File: config.mk
export PLATFORM = asap7
export DESIGN_NAME = core_mem_arbiter_flat
export DESIGN_NICKNAME = d
export VERILOG_FILES = /design/src/rtl/core_common.sv /design/src/rtl/core_mem_arbiter_if.sv /design/src/rtl/core_mem_arbiter_prio.sv /design/src/rtl/core_mem_arbiter.sv /design/src/flat_wrapper.sv
export SDC_FILE = /design/constraint.sdc
export NUM_CORES = 1
export LEC_CHECK = 0
export ABC_AREA = 0
export BUFFER_PORTS_ARGS = -buffer_cell BUFx2_ASAP7_75t_R
export CAP_MARGIN = 10
export CELL_PAD_IN_SITES_DETAIL_PLACEMENT = 1
export CELL_PAD_IN_SITES_GLOBAL_PLACEMENT = 1
export CORE_UTILIZATION = 16
export CORNER = WC
export DETAILED_ROUTE_END_ITERATION = 7
export GPL_TIMING_DRIVEN = 1
export PLACE_DENSITY_LB_ADDON = 0.1
export SETUP_SLACK_MARGIN = 5.0
export SLEW_MARGIN = 20
export SYNTH_ARGS = -nofsm -noshare
export SYNTH_HDL_FRONTEND = slang
export SYNTH_SLANG_ARGS = --single-unit
File: constraint.sdc
# times in ps, capacitances in fF
create_clock -name g_clk -period 340 [get_ports g_clk]
set_clock_uncertainty 5 [all_clocks]
set_input_delay 34 -clock g_clk [delete_from_list [all_inputs] [get_ports g_clk]]
set_output_delay 34 -clock g_clk [all_outputs]
set_load 2 [all_outputs]
File: src/rtl/core_common.sv
// Shared memory-bus widths, arbiter state encoding and command struct.
// Imported by every file in the memory-arbiter slice.
package core_common;

  localparam int MEM_ADDR_W = 32;
  localparam int MEM_DATA_W = 32;
  localparam int MEM_STRB_W = MEM_DATA_W / 8;

  localparam logic [1:0] ST_IDLE = 2'd0;
  localparam logic [1:0] ST_ADDR = 2'd1;
  localparam logic [1:0] ST_RESP = 2'd2;

  localparam logic OWN_DATA  = 1'b0;
  localparam logic OWN_FETCH = 1'b1;

  typedef struct packed {
    logic [MEM_ADDR_W-1:0] addr;
    logic                  wen;
    logic [MEM_STRB_W-1:0] strb;
    logic [MEM_DATA_W-1:0] wdata;
  } mem_cmd_t;

endpackage

File: src/rtl/core_mem_arbiter_if.sv
// Fetch, LSU and shared memory bus signals of the core memory arbiter.
// slave = arbiter view, master = environment (requesters + memory) view.
interface core_mem_arbiter_if;
  import core_common::*;

  logic                  imem_req;
  logic [MEM_ADDR_W-1:0] imem_addr;
  logic                  imem_gnt;
  logic                  imem_err;
  logic [MEM_DATA_W-1:0] imem_rdata;

  logic                  dmem_req;
  logic [MEM_ADDR_W-1:0] dmem_addr;
  logic                  dmem_wen;
  logic [MEM_STRB_W-1:0] dmem_strb;
  logic [MEM_DATA_W-1:0] dmem_wdata;
  logic                  dmem_gnt;
  logic                  dmem_err;
  logic [MEM_DATA_W-1:0] dmem_rdata;

  logic                  mem_req;
  logic [MEM_ADDR_W-1:0] mem_addr;
  logic                  mem_wen;
  logic [MEM_STRB_W-1:0] mem_strb;
  logic [MEM_DATA_W-1:0] mem_wdata;
  logic                  mem_gnt;
  logic                  mem_rsp;
  logic                  mem_err;
  logic [MEM_DATA_W-1:0] mem_rdata;

  modport slave (
    input  imem_req, imem_addr,
    output imem_gnt, imem_err, imem_rdata,
    input  dmem_req, dmem_addr, dmem_wen, dmem_strb, dmem_wdata,
    output dmem_gnt, dmem_err, dmem_rdata,
    output mem_req, mem_addr, mem_wen, mem_strb, mem_wdata,
    input  mem_gnt, mem_rsp, mem_err, mem_rdata
  );

  modport master (
    output imem_req, imem_addr,
    input  imem_gnt, imem_err, imem_rdata,
    output dmem_req, dmem_addr, dmem_wen, dmem_strb, dmem_wdata,
    input  dmem_gnt, dmem_err, dmem_rdata,
    input  mem_req, mem_addr, mem_wen, mem_strb, mem_wdata,
    output mem_gnt, mem_rsp, mem_err, mem_rdata
  );

endinterface

File: src/rtl/core_mem_arbiter_prio.sv
// Data-over-fetch priority pick with a saturating fetch-starvation counter.
module core_mem_arbiter_prio #(
  parameter int STARVE_LIMIT = 4
) (
  input  logic g_clk,
  input  logic g_resetn,
  input  logic imem_req_i,
  input  logic dmem_req_i,
  input  logic data_acc_i,
  input  logic fetch_acc_i,
  output logic pick_fetch_o
);

  localparam int CNT_W = (STARVE_LIMIT < 1) ? 1 : $clog2(STARVE_LIMIT + 1);
  localparam logic [CNT_W-1:0] CNT_MAX = CNT_W'(STARVE_LIMIT);

  logic [CNT_W-1:0] cnt_q, cnt_d;

  // Counter only tracks data wins taken while fetch is actually waiting.
  always_comb begin
    cnt_d = cnt_q;
    if (!imem_req_i || fetch_acc_i)
      cnt_d = '0;
    else if (data_acc_i && (cnt_q != CNT_MAX))
      cnt_d = cnt_q + 1'b1;
  end

  always_ff @(posedge g_clk) begin
    if (!g_resetn) cnt_q <= '0;
    else           cnt_q <= cnt_d;
  end

  assign pick_fetch_o = imem_req_i && (!dmem_req_i || (cnt_q == CNT_MAX));

endmodule

File: src/rtl/core_mem_arbiter.sv
// Two-requester (fetch, LSU) arbiter onto one memory port with split
// address/response phases; one transaction outstanding at a time.
module core_mem_arbiter
  import core_common::*;
#(
  parameter int STARVE_LIMIT = 4
) (
  input  logic               g_clk,
  input  logic               g_resetn,
  core_mem_arbiter_if.slave  bus
);

  logic [1:0] state_q, state_d;
  logic       owner_q, owner_d;
  logic       owner;
  logic       any_req;
  logic       pick_fetch;
  logic       addr_acc;
  logic       rsp_fire;
  mem_cmd_t   cmd;

  assign any_req = bus.imem_req | bus.dmem_req;

  // In IDLE the pick drives the bus the same cycle; afterwards the owner is frozen.
  assign owner = (state_q == ST_IDLE) ? (pick_fetch ? OWN_FETCH : OWN_DATA) : owner_q;

  always_comb begin
    if (owner == OWN_FETCH) begin
      cmd.addr  = bus.imem_addr;
      cmd.wen   = 1'b0;
      cmd.strb  = '0;
      cmd.wdata = '0;
    end else begin
      cmd.addr  = bus.dmem_addr;
      cmd.wen   = bus.dmem_wen;
      cmd.strb  = bus.dmem_strb;
      cmd.wdata = bus.dmem_wdata;
    end
  end

  assign bus.mem_req   = g_resetn && (((state_q == ST_IDLE) && any_req) || (state_q == ST_ADDR));
  assign bus.mem_addr  = cmd.addr;
  assign bus.mem_wen   = cmd.wen;
  assign bus.mem_strb  = cmd.strb;
  assign bus.mem_wdata = cmd.wdata;

  assign addr_acc = bus.mem_req && bus.mem_gnt;
  assign rsp_fire = g_resetn && (state_q == ST_RESP) && bus.mem_rsp;

  assign bus.imem_gnt   = rsp_fire && (owner_q == OWN_FETCH);
  assign bus.dmem_gnt   = rsp_fire && (owner_q == OWN_DATA);
  assign bus.imem_rdata = bus.imem_gnt ? bus.mem_rdata : '0;
  assign bus.dmem_rdata = bus.dmem_gnt ? bus.mem_rdata : '0;
  assign bus.imem_err   = bus.imem_gnt & bus.mem_err;
  assign bus.dmem_err   = bus.dmem_gnt & bus.mem_err;

  always_comb begin
    state_d = state_q;
    owner_d = owner_q;
    case (state_q)
      ST_IDLE: if (any_req) begin
        owner_d = owner;
        state_d = bus.mem_gnt ? ST_RESP : ST_ADDR;
      end
      ST_ADDR: if (bus.mem_gnt) state_d = ST_RESP;
      ST_RESP: if (bus.mem_rsp) state_d = ST_IDLE;
      default: state_d = ST_IDLE;
    endcase
  end

  always_ff @(posedge g_clk) begin
    if (!g_resetn) begin
      state_q <= ST_IDLE;
      owner_q <= OWN_DATA;
    end else begin
      state_q <= state_d;
      owner_q <= owner_d;
    end
  end

  core_mem_arbiter_prio #(.STARVE_LIMIT(STARVE_LIMIT)) u_prio (
    .g_clk        (g_clk),
    .g_resetn     (g_resetn),
    .imem_req_i   (bus.imem_req),
    .dmem_req_i   (bus.dmem_req),
    .data_acc_i   (addr_acc && (owner == OWN_DATA)),
    .fetch_acc_i  (addr_acc && (owner == OWN_FETCH)),
    .pick_fetch_o (pick_fetch)
  );

endmodule

File: src/flat_wrapper.sv
// flat-port wrapper written by rule: the top's interface ports become plain ports
module core_mem_arbiter_flat import core_common::*;
#(
  parameter int STARVE_LIMIT = 4
)
  (g_clk, g_resetn, bus_imem_req, bus_imem_addr, bus_imem_gnt, bus_imem_err, bus_imem_rdata, bus_dmem_req, bus_dmem_addr, bus_dmem_wen, bus_dmem_strb, bus_dmem_wdata, bus_dmem_gnt, bus_dmem_err, bus_dmem_rdata, bus_mem_req, bus_mem_addr, bus_mem_wen, bus_mem_strb, bus_mem_wdata, bus_mem_gnt, bus_mem_rsp, bus_mem_err, bus_mem_rdata);
  core_mem_arbiter_if bus_i ();
  input  logic g_clk;
  input  logic g_resetn;
  input wire logic [$bits(bus_i.imem_req)-1:0] bus_imem_req;
  input wire logic [$bits(bus_i.imem_addr)-1:0] bus_imem_addr;
  output wire logic [$bits(bus_i.imem_gnt)-1:0] bus_imem_gnt;
  output wire logic [$bits(bus_i.imem_err)-1:0] bus_imem_err;
  output wire logic [$bits(bus_i.imem_rdata)-1:0] bus_imem_rdata;
  input wire logic [$bits(bus_i.dmem_req)-1:0] bus_dmem_req;
  input wire logic [$bits(bus_i.dmem_addr)-1:0] bus_dmem_addr;
  input wire logic [$bits(bus_i.dmem_wen)-1:0] bus_dmem_wen;
  input wire logic [$bits(bus_i.dmem_strb)-1:0] bus_dmem_strb;
  input wire logic [$bits(bus_i.dmem_wdata)-1:0] bus_dmem_wdata;
  output wire logic [$bits(bus_i.dmem_gnt)-1:0] bus_dmem_gnt;
  output wire logic [$bits(bus_i.dmem_err)-1:0] bus_dmem_err;
  output wire logic [$bits(bus_i.dmem_rdata)-1:0] bus_dmem_rdata;
  output wire logic [$bits(bus_i.mem_req)-1:0] bus_mem_req;
  output wire logic [$bits(bus_i.mem_addr)-1:0] bus_mem_addr;
  output wire logic [$bits(bus_i.mem_wen)-1:0] bus_mem_wen;
  output wire logic [$bits(bus_i.mem_strb)-1:0] bus_mem_strb;
  output wire logic [$bits(bus_i.mem_wdata)-1:0] bus_mem_wdata;
  input wire logic [$bits(bus_i.mem_gnt)-1:0] bus_mem_gnt;
  input wire logic [$bits(bus_i.mem_rsp)-1:0] bus_mem_rsp;
  input wire logic [$bits(bus_i.mem_err)-1:0] bus_mem_err;
  input wire logic [$bits(bus_i.mem_rdata)-1:0] bus_mem_rdata;
  assign bus_i.imem_req = bus_imem_req;
  assign bus_i.imem_addr = bus_imem_addr;
  assign bus_imem_gnt = bus_i.imem_gnt;
  assign bus_imem_err = bus_i.imem_err;
  assign bus_imem_rdata = bus_i.imem_rdata;
  assign bus_i.dmem_req = bus_dmem_req;
  assign bus_i.dmem_addr = bus_dmem_addr;
  assign bus_i.dmem_wen = bus_dmem_wen;
  assign bus_i.dmem_strb = bus_dmem_strb;
  assign bus_i.dmem_wdata = bus_dmem_wdata;
  assign bus_dmem_gnt = bus_i.dmem_gnt;
  assign bus_dmem_err = bus_i.dmem_err;
  assign bus_dmem_rdata = bus_i.dmem_rdata;
  assign bus_mem_req = bus_i.mem_req;
  assign bus_mem_addr = bus_i.mem_addr;
  assign bus_mem_wen = bus_i.mem_wen;
  assign bus_mem_strb = bus_i.mem_strb;
  assign bus_mem_wdata = bus_i.mem_wdata;
  assign bus_i.mem_gnt = bus_mem_gnt;
  assign bus_i.mem_rsp = bus_mem_rsp;
  assign bus_i.mem_err = bus_mem_err;
  assign bus_i.mem_rdata = bus_mem_rdata;
  core_mem_arbiter #(.STARVE_LIMIT(STARVE_LIMIT)) u_core (.g_clk(g_clk), .g_resetn(g_resetn), .bus(bus_i));
endmodule
==> reports/metrics.csv, run 1 <==
stage,metric,value,unit
timing,hold slack,4.50,ps
timing,RSZ-0062 raised after global routing,yes,
detailed_routing,DRT antenna net count,0,
logic_synthesis,Yosys warnings,1,
logic_synthesis,"flops & latches, synth",6,
cells_and_area,area delta synth->final,133,%
timing,period utilisation layout,129,%
worst_setup_path,R2R Setup Slk,-19,ps
logic_synthesis,Unique masters post-synth,20,
timing,max_slew headroom,71.7,%
floorplan,# rows,43,
power,VDD IR max,1.18,mV
timing,setup TNS,-12736,ps
worst_setup_path,Register-to-Register Path Depth,8,
logic_synthesis,Post-Synthesis Cell Area,22.1,sq um
detailed_routing,DR WL M3,511,um
worst_setup_path,WP data required,301,ps
timing,final setup fails,141,
logic_synthesis,"Seq/Total Area, Yosys",7.91,%
worst_setup_path,Worst EP arrival,400,ps
cells_and_area,number of diodes,0,
grt,largest net degree at the start of global routing,37,
worst_setup_path,crit path from,u_core.state_q[0],
placed_design,hpwl dp,1.06,mm
power,Final Power,175,uW
run_status,failing checks,setup timing,
detailed_routing,final wirelength,1.22,mm
logic_synthesis,Syn Nets,378,
timing,Least-Margin Pin Slew,90.7,ps
detailed_routing,Pre-antenna DRT Iters,4,
worst_setup_path,reg-to-reg startpoint,u_core.state_q[0],
detailed_routing,Vias/cell,5.67,
cells_and_area,"non-filler cells, final",616,
worst_setup_path,critical path endpoint category,primary output,
logic_synthesis,synthesized area per cell,0.0930,sq um
worst_setup_path,CP max FO,9,
hold_path,worst hold path class,in -> reg,
placed_design,Post-DP Area,46.6,sq um
logic_synthesis,top-area cell type share of the netlist area,29.6,%
worst_setup_path,Worst setup SP type,flop,
cts,"Clk Latency, worst-skew pair",66,ps
cts,Clock transition at path regs,18,ps
cells_and_area,Final Util,37.9,%
timing,final setup margin,-99.4,ps
cts,TritonCTS clock tree,built,
flow_run,max cap viols,0,
worst_setup_path,Critical R2R Capture,u_core.u_prio.cnt_q[0],
timing,min Tclk post-route,439,ps
cts,CTS HTree Levels,1,
floorplan,die area,189,sq um
grt,total track usage,7.31,%
detailed_routing,WL M4,179,um
floorplan,I/O pin total,278,
floorplan,die width,13.8,um
detailed_routing,DR iter-0 viols,42,
grt,vias in the first global route,3536,
logic_synthesis,Area contributors post-synth,"AND2x2 30%, AND3x1 28%, AO21x1 13%, DFFHQNx1 7.9%, BUFx2 5.9%",
cts,clock tree sinks,6,
logic_synthesis,synthesized instance count,238,
floorplan,Starting Density,16.3,%
worst_setup_path,crit path kind,reg -> out,
detailed_routing,drt drc,0,
cells_and_area,share of cells above drive strength 1,77.9,%
detailed_routing,DR WL/cell,1.98,um
placed_design,placed instance count,609,
run_status,outcome,"complete, but fails checks",
grt,first-pass GRT wire length,1.81,mm
power,Power Dens Cells,3390,mW/mm^2
cells_and_area,"Design Area, Final",51.5,sq um
timing,fmax,2280,MHz
placed_design,GP Congestion,0.578,
grt,grt ovf,0,
placed_design,Port Buffers,277,
cts,CTS buffer count,3,
detailed_routing,routed length on M2,402,um
cts,clk root buf,BUFx4,
worst_setup_path,CP endpoint,bus_mem_addr[16],
timing,final hold violations,0,
floorplan,die height,13.8,um
power,P_leak,847,nW
detailed_routing,via count,3491,
floorplan,core area,136,sq um
timing,Final Max Tran Viols,0,
cts,Max Root-Sink Buffers,2,
logic_synthesis,Yosys top cell by area,AND2x2,
cells_and_area,Final nets,671,
placed_design,pre-CTS setup slack,-38.2,ps
[cells in the final DEF (no fill, tap or decap), drive strengths merged]
| master | n |
|---|---|
| OA21 | 7 |
| OAI21 | 1 |
| AO21 | 33 |
| NOR2 | 2 |
| BUF | 316 |
| OA211 | 3 |
| OR2 | 2 |
| AOI21 | 2 |
| NAND2 | 3 |
| AND2 | 75 |
| XNOR2 | 1 |
| DFFHQN | 6 |
| AND3 | 70 |
| AO32 | 1 |
| AND4 | 1 |
| OA31 | 1 |
| INV | 6 |
[state kept, by name (all words and copies together), names as in the netlist]
signal,count
u_core.state_q,2
u_core.owner_q,1
u_core.u_prio.cnt_q,3
[how the worst min path moves through the flow]
| stage | startpoint | endpoint | slack (ps) | cells after the start |
|---|---|---|---|---|
| finish | g_resetn | u_core.owner_q | 4 | 2 |
| global route | g_resetn | u_core.owner_q | 6 | 2 |
| CTS | g_resetn | u_core.owner_q | 5 | 2 |
| detailed placement | g_resetn | u_core.owner_q | 75 | 2 |
| global placement | g_resetn | u_core.owner_q | 75 | 2 |
| floorplan | g_resetn | u_core.owner_q | 34 | 1 |
[cell type report]
| cell class | instances | area, sq um |
|---|---|---|
| Fill cell | 994 | 84.5 |
| Timing Repair Buffer | 312 | 27.4 |
| Multi-Input combinational cell | 202 | 19.1 |
| Tap cell | 86 | 2.51 |
| Sequential cell | 6 | 1.76 |
| Clock buffer | 4 | 0.379 |
| Inverter | 6 | 0.306 |
[synth_stat cells]
master	number
AND2x2	75
AND3x1	70
AO21x1	32
BUFx2	18
OA21x2	7
DFFHQNx1	6
INVx1	6
BUFx3	5
NAND2x1	3
OA211x2	3
AOI21x1	2
NOR2x1	2
OR2x2	2
AND4x1	1
AO21x2	1
AO32x1	1
BUFx6f	1
OA31x2	1
OAI21x1	1
XNOR2x1	1
[critical path, stage by stage (launching register included)]
cell      delay [ps]
DFFHQNx1          78
BUFx3             36
AO21x2            42
OA21x2            40
BUFx4f            41
AND2x2            32
AO21x1            32
BUFx2             33
[where the power goes]
group | total, mW | internal [mW] | switching, mW
Clock | 0.0214 | 0.0145 | 0.00682
Sequential | 0.0178 | 0.0174 | 0.000363
Combinational | 0.136 | 0.0835 | 0.0515
Total | 0.175 | 0.115 | 0.0587
[metal layers]
layer	track usage, %	part of all wire (%)	vias up
M1	-	-	1391
M2	13.9	33	1609
M3	13.0	42	340
M4	5.26	15	151
M5	4.17	10	0
M6	0	0	0
M7	0	0	-
[what timing repair did]
item,CTS,global route
hold buffers,0,0
pin swaps,1,3
endpoints found under the setup margin,141,141
resized for setup,61,62
setup buffers,1,1
gates cloned,0,1
[cell families (layout without fill, tap and decap cells)]
| logic type | after synthesis | count (layout) | share of synthesized area, % |
|---|---|---|---|
| xor gates and xnor gates | 1 | 1 | 0.791 |
| buffers and inverters | 30 | 322 | 9.75 |
| and+or+nand+nor | 153 | 153 | 60.5 |
| DFF | 6 | 6 | 7.91 |
| AOI/OAI and AO/OA | 48 | 48 | 21.0 |
(Power assumes the default switching activity.)
==> run 2, diff against run 1 <==
--- a/config.mk
+++ b/config.mk
@@ -16,6 +16,7 @@
 export GPL_TIMING_DRIVEN = 1
 export PLACE_DENSITY_LB_ADDON = 0.1
 export SETUP_SLACK_MARGIN = 5.0
+export SKIP_CTS_REPAIR_TIMING = 1
 export SLEW_MARGIN = 20
 export SYNTH_ARGS = -nofsm -noshare
 export SYNTH_HDL_FRONTEND = slang
==> run 2 against run 1 <==
The flow still finishes with violations (setup timing); via count is 1.5% lower; power shrank 7.4%; critical path type unchanged; global-route usage fell by 0.080 points; highest routed layer unchanged; hold slack is essentially flat; sequential share of layout area grew 0.18 points; non-clock buffer count fell by 2; critical path depth stayed put; cell count is 0.32% lower.
==> reports/metrics.csv, run 2 (synthesis gave the netlist of run 1 again) <==
stage,metric,value,unit,change
run_status,outcome,"complete, but fails checks",,unchanged
run_status,failing checks,setup timing,,unchanged
floorplan,core area,136,sq um,unchanged
worst_setup_path,CP max FO,18,,was 9
timing,final setup fails,141,,unchanged
grt,global routing M3 resource utilization,12.6,%,was 13.0%
cells_and_area,max reg flops,3,,unchanged
cells_and_area,share of cells above drive strength 1,77.8,%,was 77.9%
timing,setup TNS,-12737,ps,was -12736 ps
floorplan,die area,189,sq um,unchanged
worst_setup_path,Worst setup SP type,flop,,unchanged
cells_and_area,number of diodes,0,,unchanged
worst_setup_path,crit path max-delay cell type,DFFHQNx1,,unchanged
grt,total track usage,7.23,%,was 7.31%
placed_design,GP Congestion,0.578,,unchanged
detailed_routing,drt drc,0,,unchanged
worst_setup_path,Worst EP arrival,401,ps,was 400 ps
placed_design,pre-CTS setup slack,-38.2,ps,unchanged
floorplan,die height,13.8,um,unchanged
timing,min Tclk post-route,440,ps,was 439 ps
cells_and_area,Final nets,669,,was 671
cells_and_area,largest registers,"u_core.u_prio.cnt_q x3, u_core.state_q x2, u_core.owner_q x1",,unchanged
grt,M2 usage,14.1,%,was 13.9%
timing,hold slack,4.47,ps,was 4.50 ps
timing,period utilisation layout,129,%,about the same
grt,M4 Use GR,5.12,%,was 5.26%
grt,first-pass GRT wire length,1.79,mm,was 1.81 mm
grt,vias in the first global route,3535,,was 3536
timing,Final Max Tran Viols,0,,unchanged
cells_and_area,Final Util,36.0,%,was 37.9%
worst_setup_path,Top delay family on crit path,compound AO/OA/AOI/OAI gates,,unchanged
cts,Clock transition at path regs,18,ps,about the same
hold_path,worst hold path class,in -> reg,,unchanged
placed_design,hpwl dp,1.06,mm,unchanged
timing,RSZ-0062 raised after global routing,yes,,unchanged
power,Final Power,162,uW,was 175 uW
cts,TritonCTS clock tree,built,,unchanged
grt,grt ovf,0,,unchanged
timing,final hold violations,0,,unchanged
cts,"Clk Latency, worst-skew pair",66,ps,about the same
detailed_routing,Pre-antenna DRT Iters,4,,unchanged
detailed_routing,via count,3440,,was 3491
cells_and_area,area delta synth->final,121,%,was 133%
cts,Max Root-Sink Buffers,2,,unchanged
worst_setup_path,crit path kind,reg -> out,,unchanged
floorplan,# rows,43,,unchanged
worst_setup_path,worst-path cell chain,BUFx3 -> AO21x2 -> OA21x2 -> BUFx6f -> AND2x2 -> AO21x1 -> BUFx2,,was BUFx3 -> AO21x2 -> OA21x2 -> BUFx4f -> AND2x2 -> AO21x1 -> BUFx2
cts,CTS buffer count,3,,unchanged
placed_design,Port Buffers,277,,unchanged
worst_setup_path,WP data required,301,ps,about the same
floorplan,die width,13.8,um,unchanged
timing,fmax,2270,MHz,was 2280 MHz
floorplan,Starting Density,16.3,%,unchanged
power,VDD IR max,1.15,mV,was 1.18 mV
floorplan,I/O pin total,278,,unchanged
power,Power Dens Cells,3310,mW/mm^2,was 3390 mW/mm^2
cts,clock tree sinks,6,,unchanged
cts,clk root buf,BUFx4,,unchanged
detailed_routing,Vias/cell,5.60,,was 5.67
grt,most used routing layer,M2,,unchanged
cells_and_area,"commonest non-fill, non-tap cell in the layout",BUFx2,,unchanged
worst_setup_path,WP buf/inv,3,,unchanged
detailed_routing,DRT antenna net count,0,,unchanged
timing,final setup margin,-100,ps,was -99.4 ps
grt,largest net degree at the start of global routing,37,,unchanged
power,P_leak,779,nW,was 847 nW
worst_setup_path,largest stage delay on the critical path,78,ps,about the same
timing,max_slew headroom,71.4,%,was 71.7%
flow_run,max cap viols,0,,unchanged
detailed_routing,DR iter-0 viols,52,,was 42
worst_setup_path,critical path endpoint category,primary output,,unchanged
detailed_routing,DR WL/cell,1.93,um,was 1.98 um
cts,CTS HTree Levels,1,,unchanged
cells_and_area,most flop-heavy register,u_core.u_prio.cnt_q,,unchanged
detailed_routing,final wirelength,1.19,mm,was 1.22 mm
timing,Least-Margin Pin Slew,91.6,ps,was 90.7 ps
cells_and_area,most frequent cells in the layout,"261 x BUFx2, 70 x AND2x2, 67 x AND3x1",,"was 227 x BUFx2, 67 x AND3x1, 63 x AND2x2"
[run 2: path summary, 6_finish.rpt]
check	to	slack (ps)	start	cells past startpoint
setup reg to reg	u_core.u_prio.cnt_q[0]	-17	u_core.state_q[0]	8
hold / removal	u_core.owner_q	4	g_resetn	2
setup / recovery	bus_mem_addr[19]	-100	u_core.state_q[0]	7
hold reg to reg	u_core.u_prio.cnt_q[1]	130	u_core.u_prio.cnt_q[1]	3
[run 2: power breakdown]
group	total [mW]	internal, mW	switching, mW
Sequential	0.0178	0.0174	0.000362
Clock	0.0214	0.0145	0.00684
Combinational	0.123	0.0730	0.0491
Total	0.162	0.105	0.0563
[run 2: stage by stage]
stage	area, sq um	instances
CTS	47.0	613
detailed placement	46.6	609
floorplan	23.0	238
finish	49.0	614
global route	49.0	614
global placement	46.6	609
[run 2: layout make-up]
type                    count  area (sq um)
multi-input cells         202          18.7
flip-flops and latches      6          1.76
clock buffers               4         0.379
inverters                   6         0.306
fillers                  1004          87.0
repair buffers            310          25.3
well taps                  86          2.51
[run 2: layer usage]
layer / part of all wire [%] / vias to the layer above / routed length [um]
M7: 0 / - / 0
M3: 40 / 338 / 477
M4: 15 / 153 / 184
M6: 0 / 0 / 0
M2: 33 / 1562 / 395
M1: - / 1387 / -
M5: 11 / 0 / 130
[run 2: worst register-to-register path: cells and delay by family, from the launching register on]
kind	cells	stage delay [ps]
AND/OR/NAND/NOR	2	60
buffers and inverters	4	116
AO/OA/AOI/OAI	2	82
flip-flops	1	78
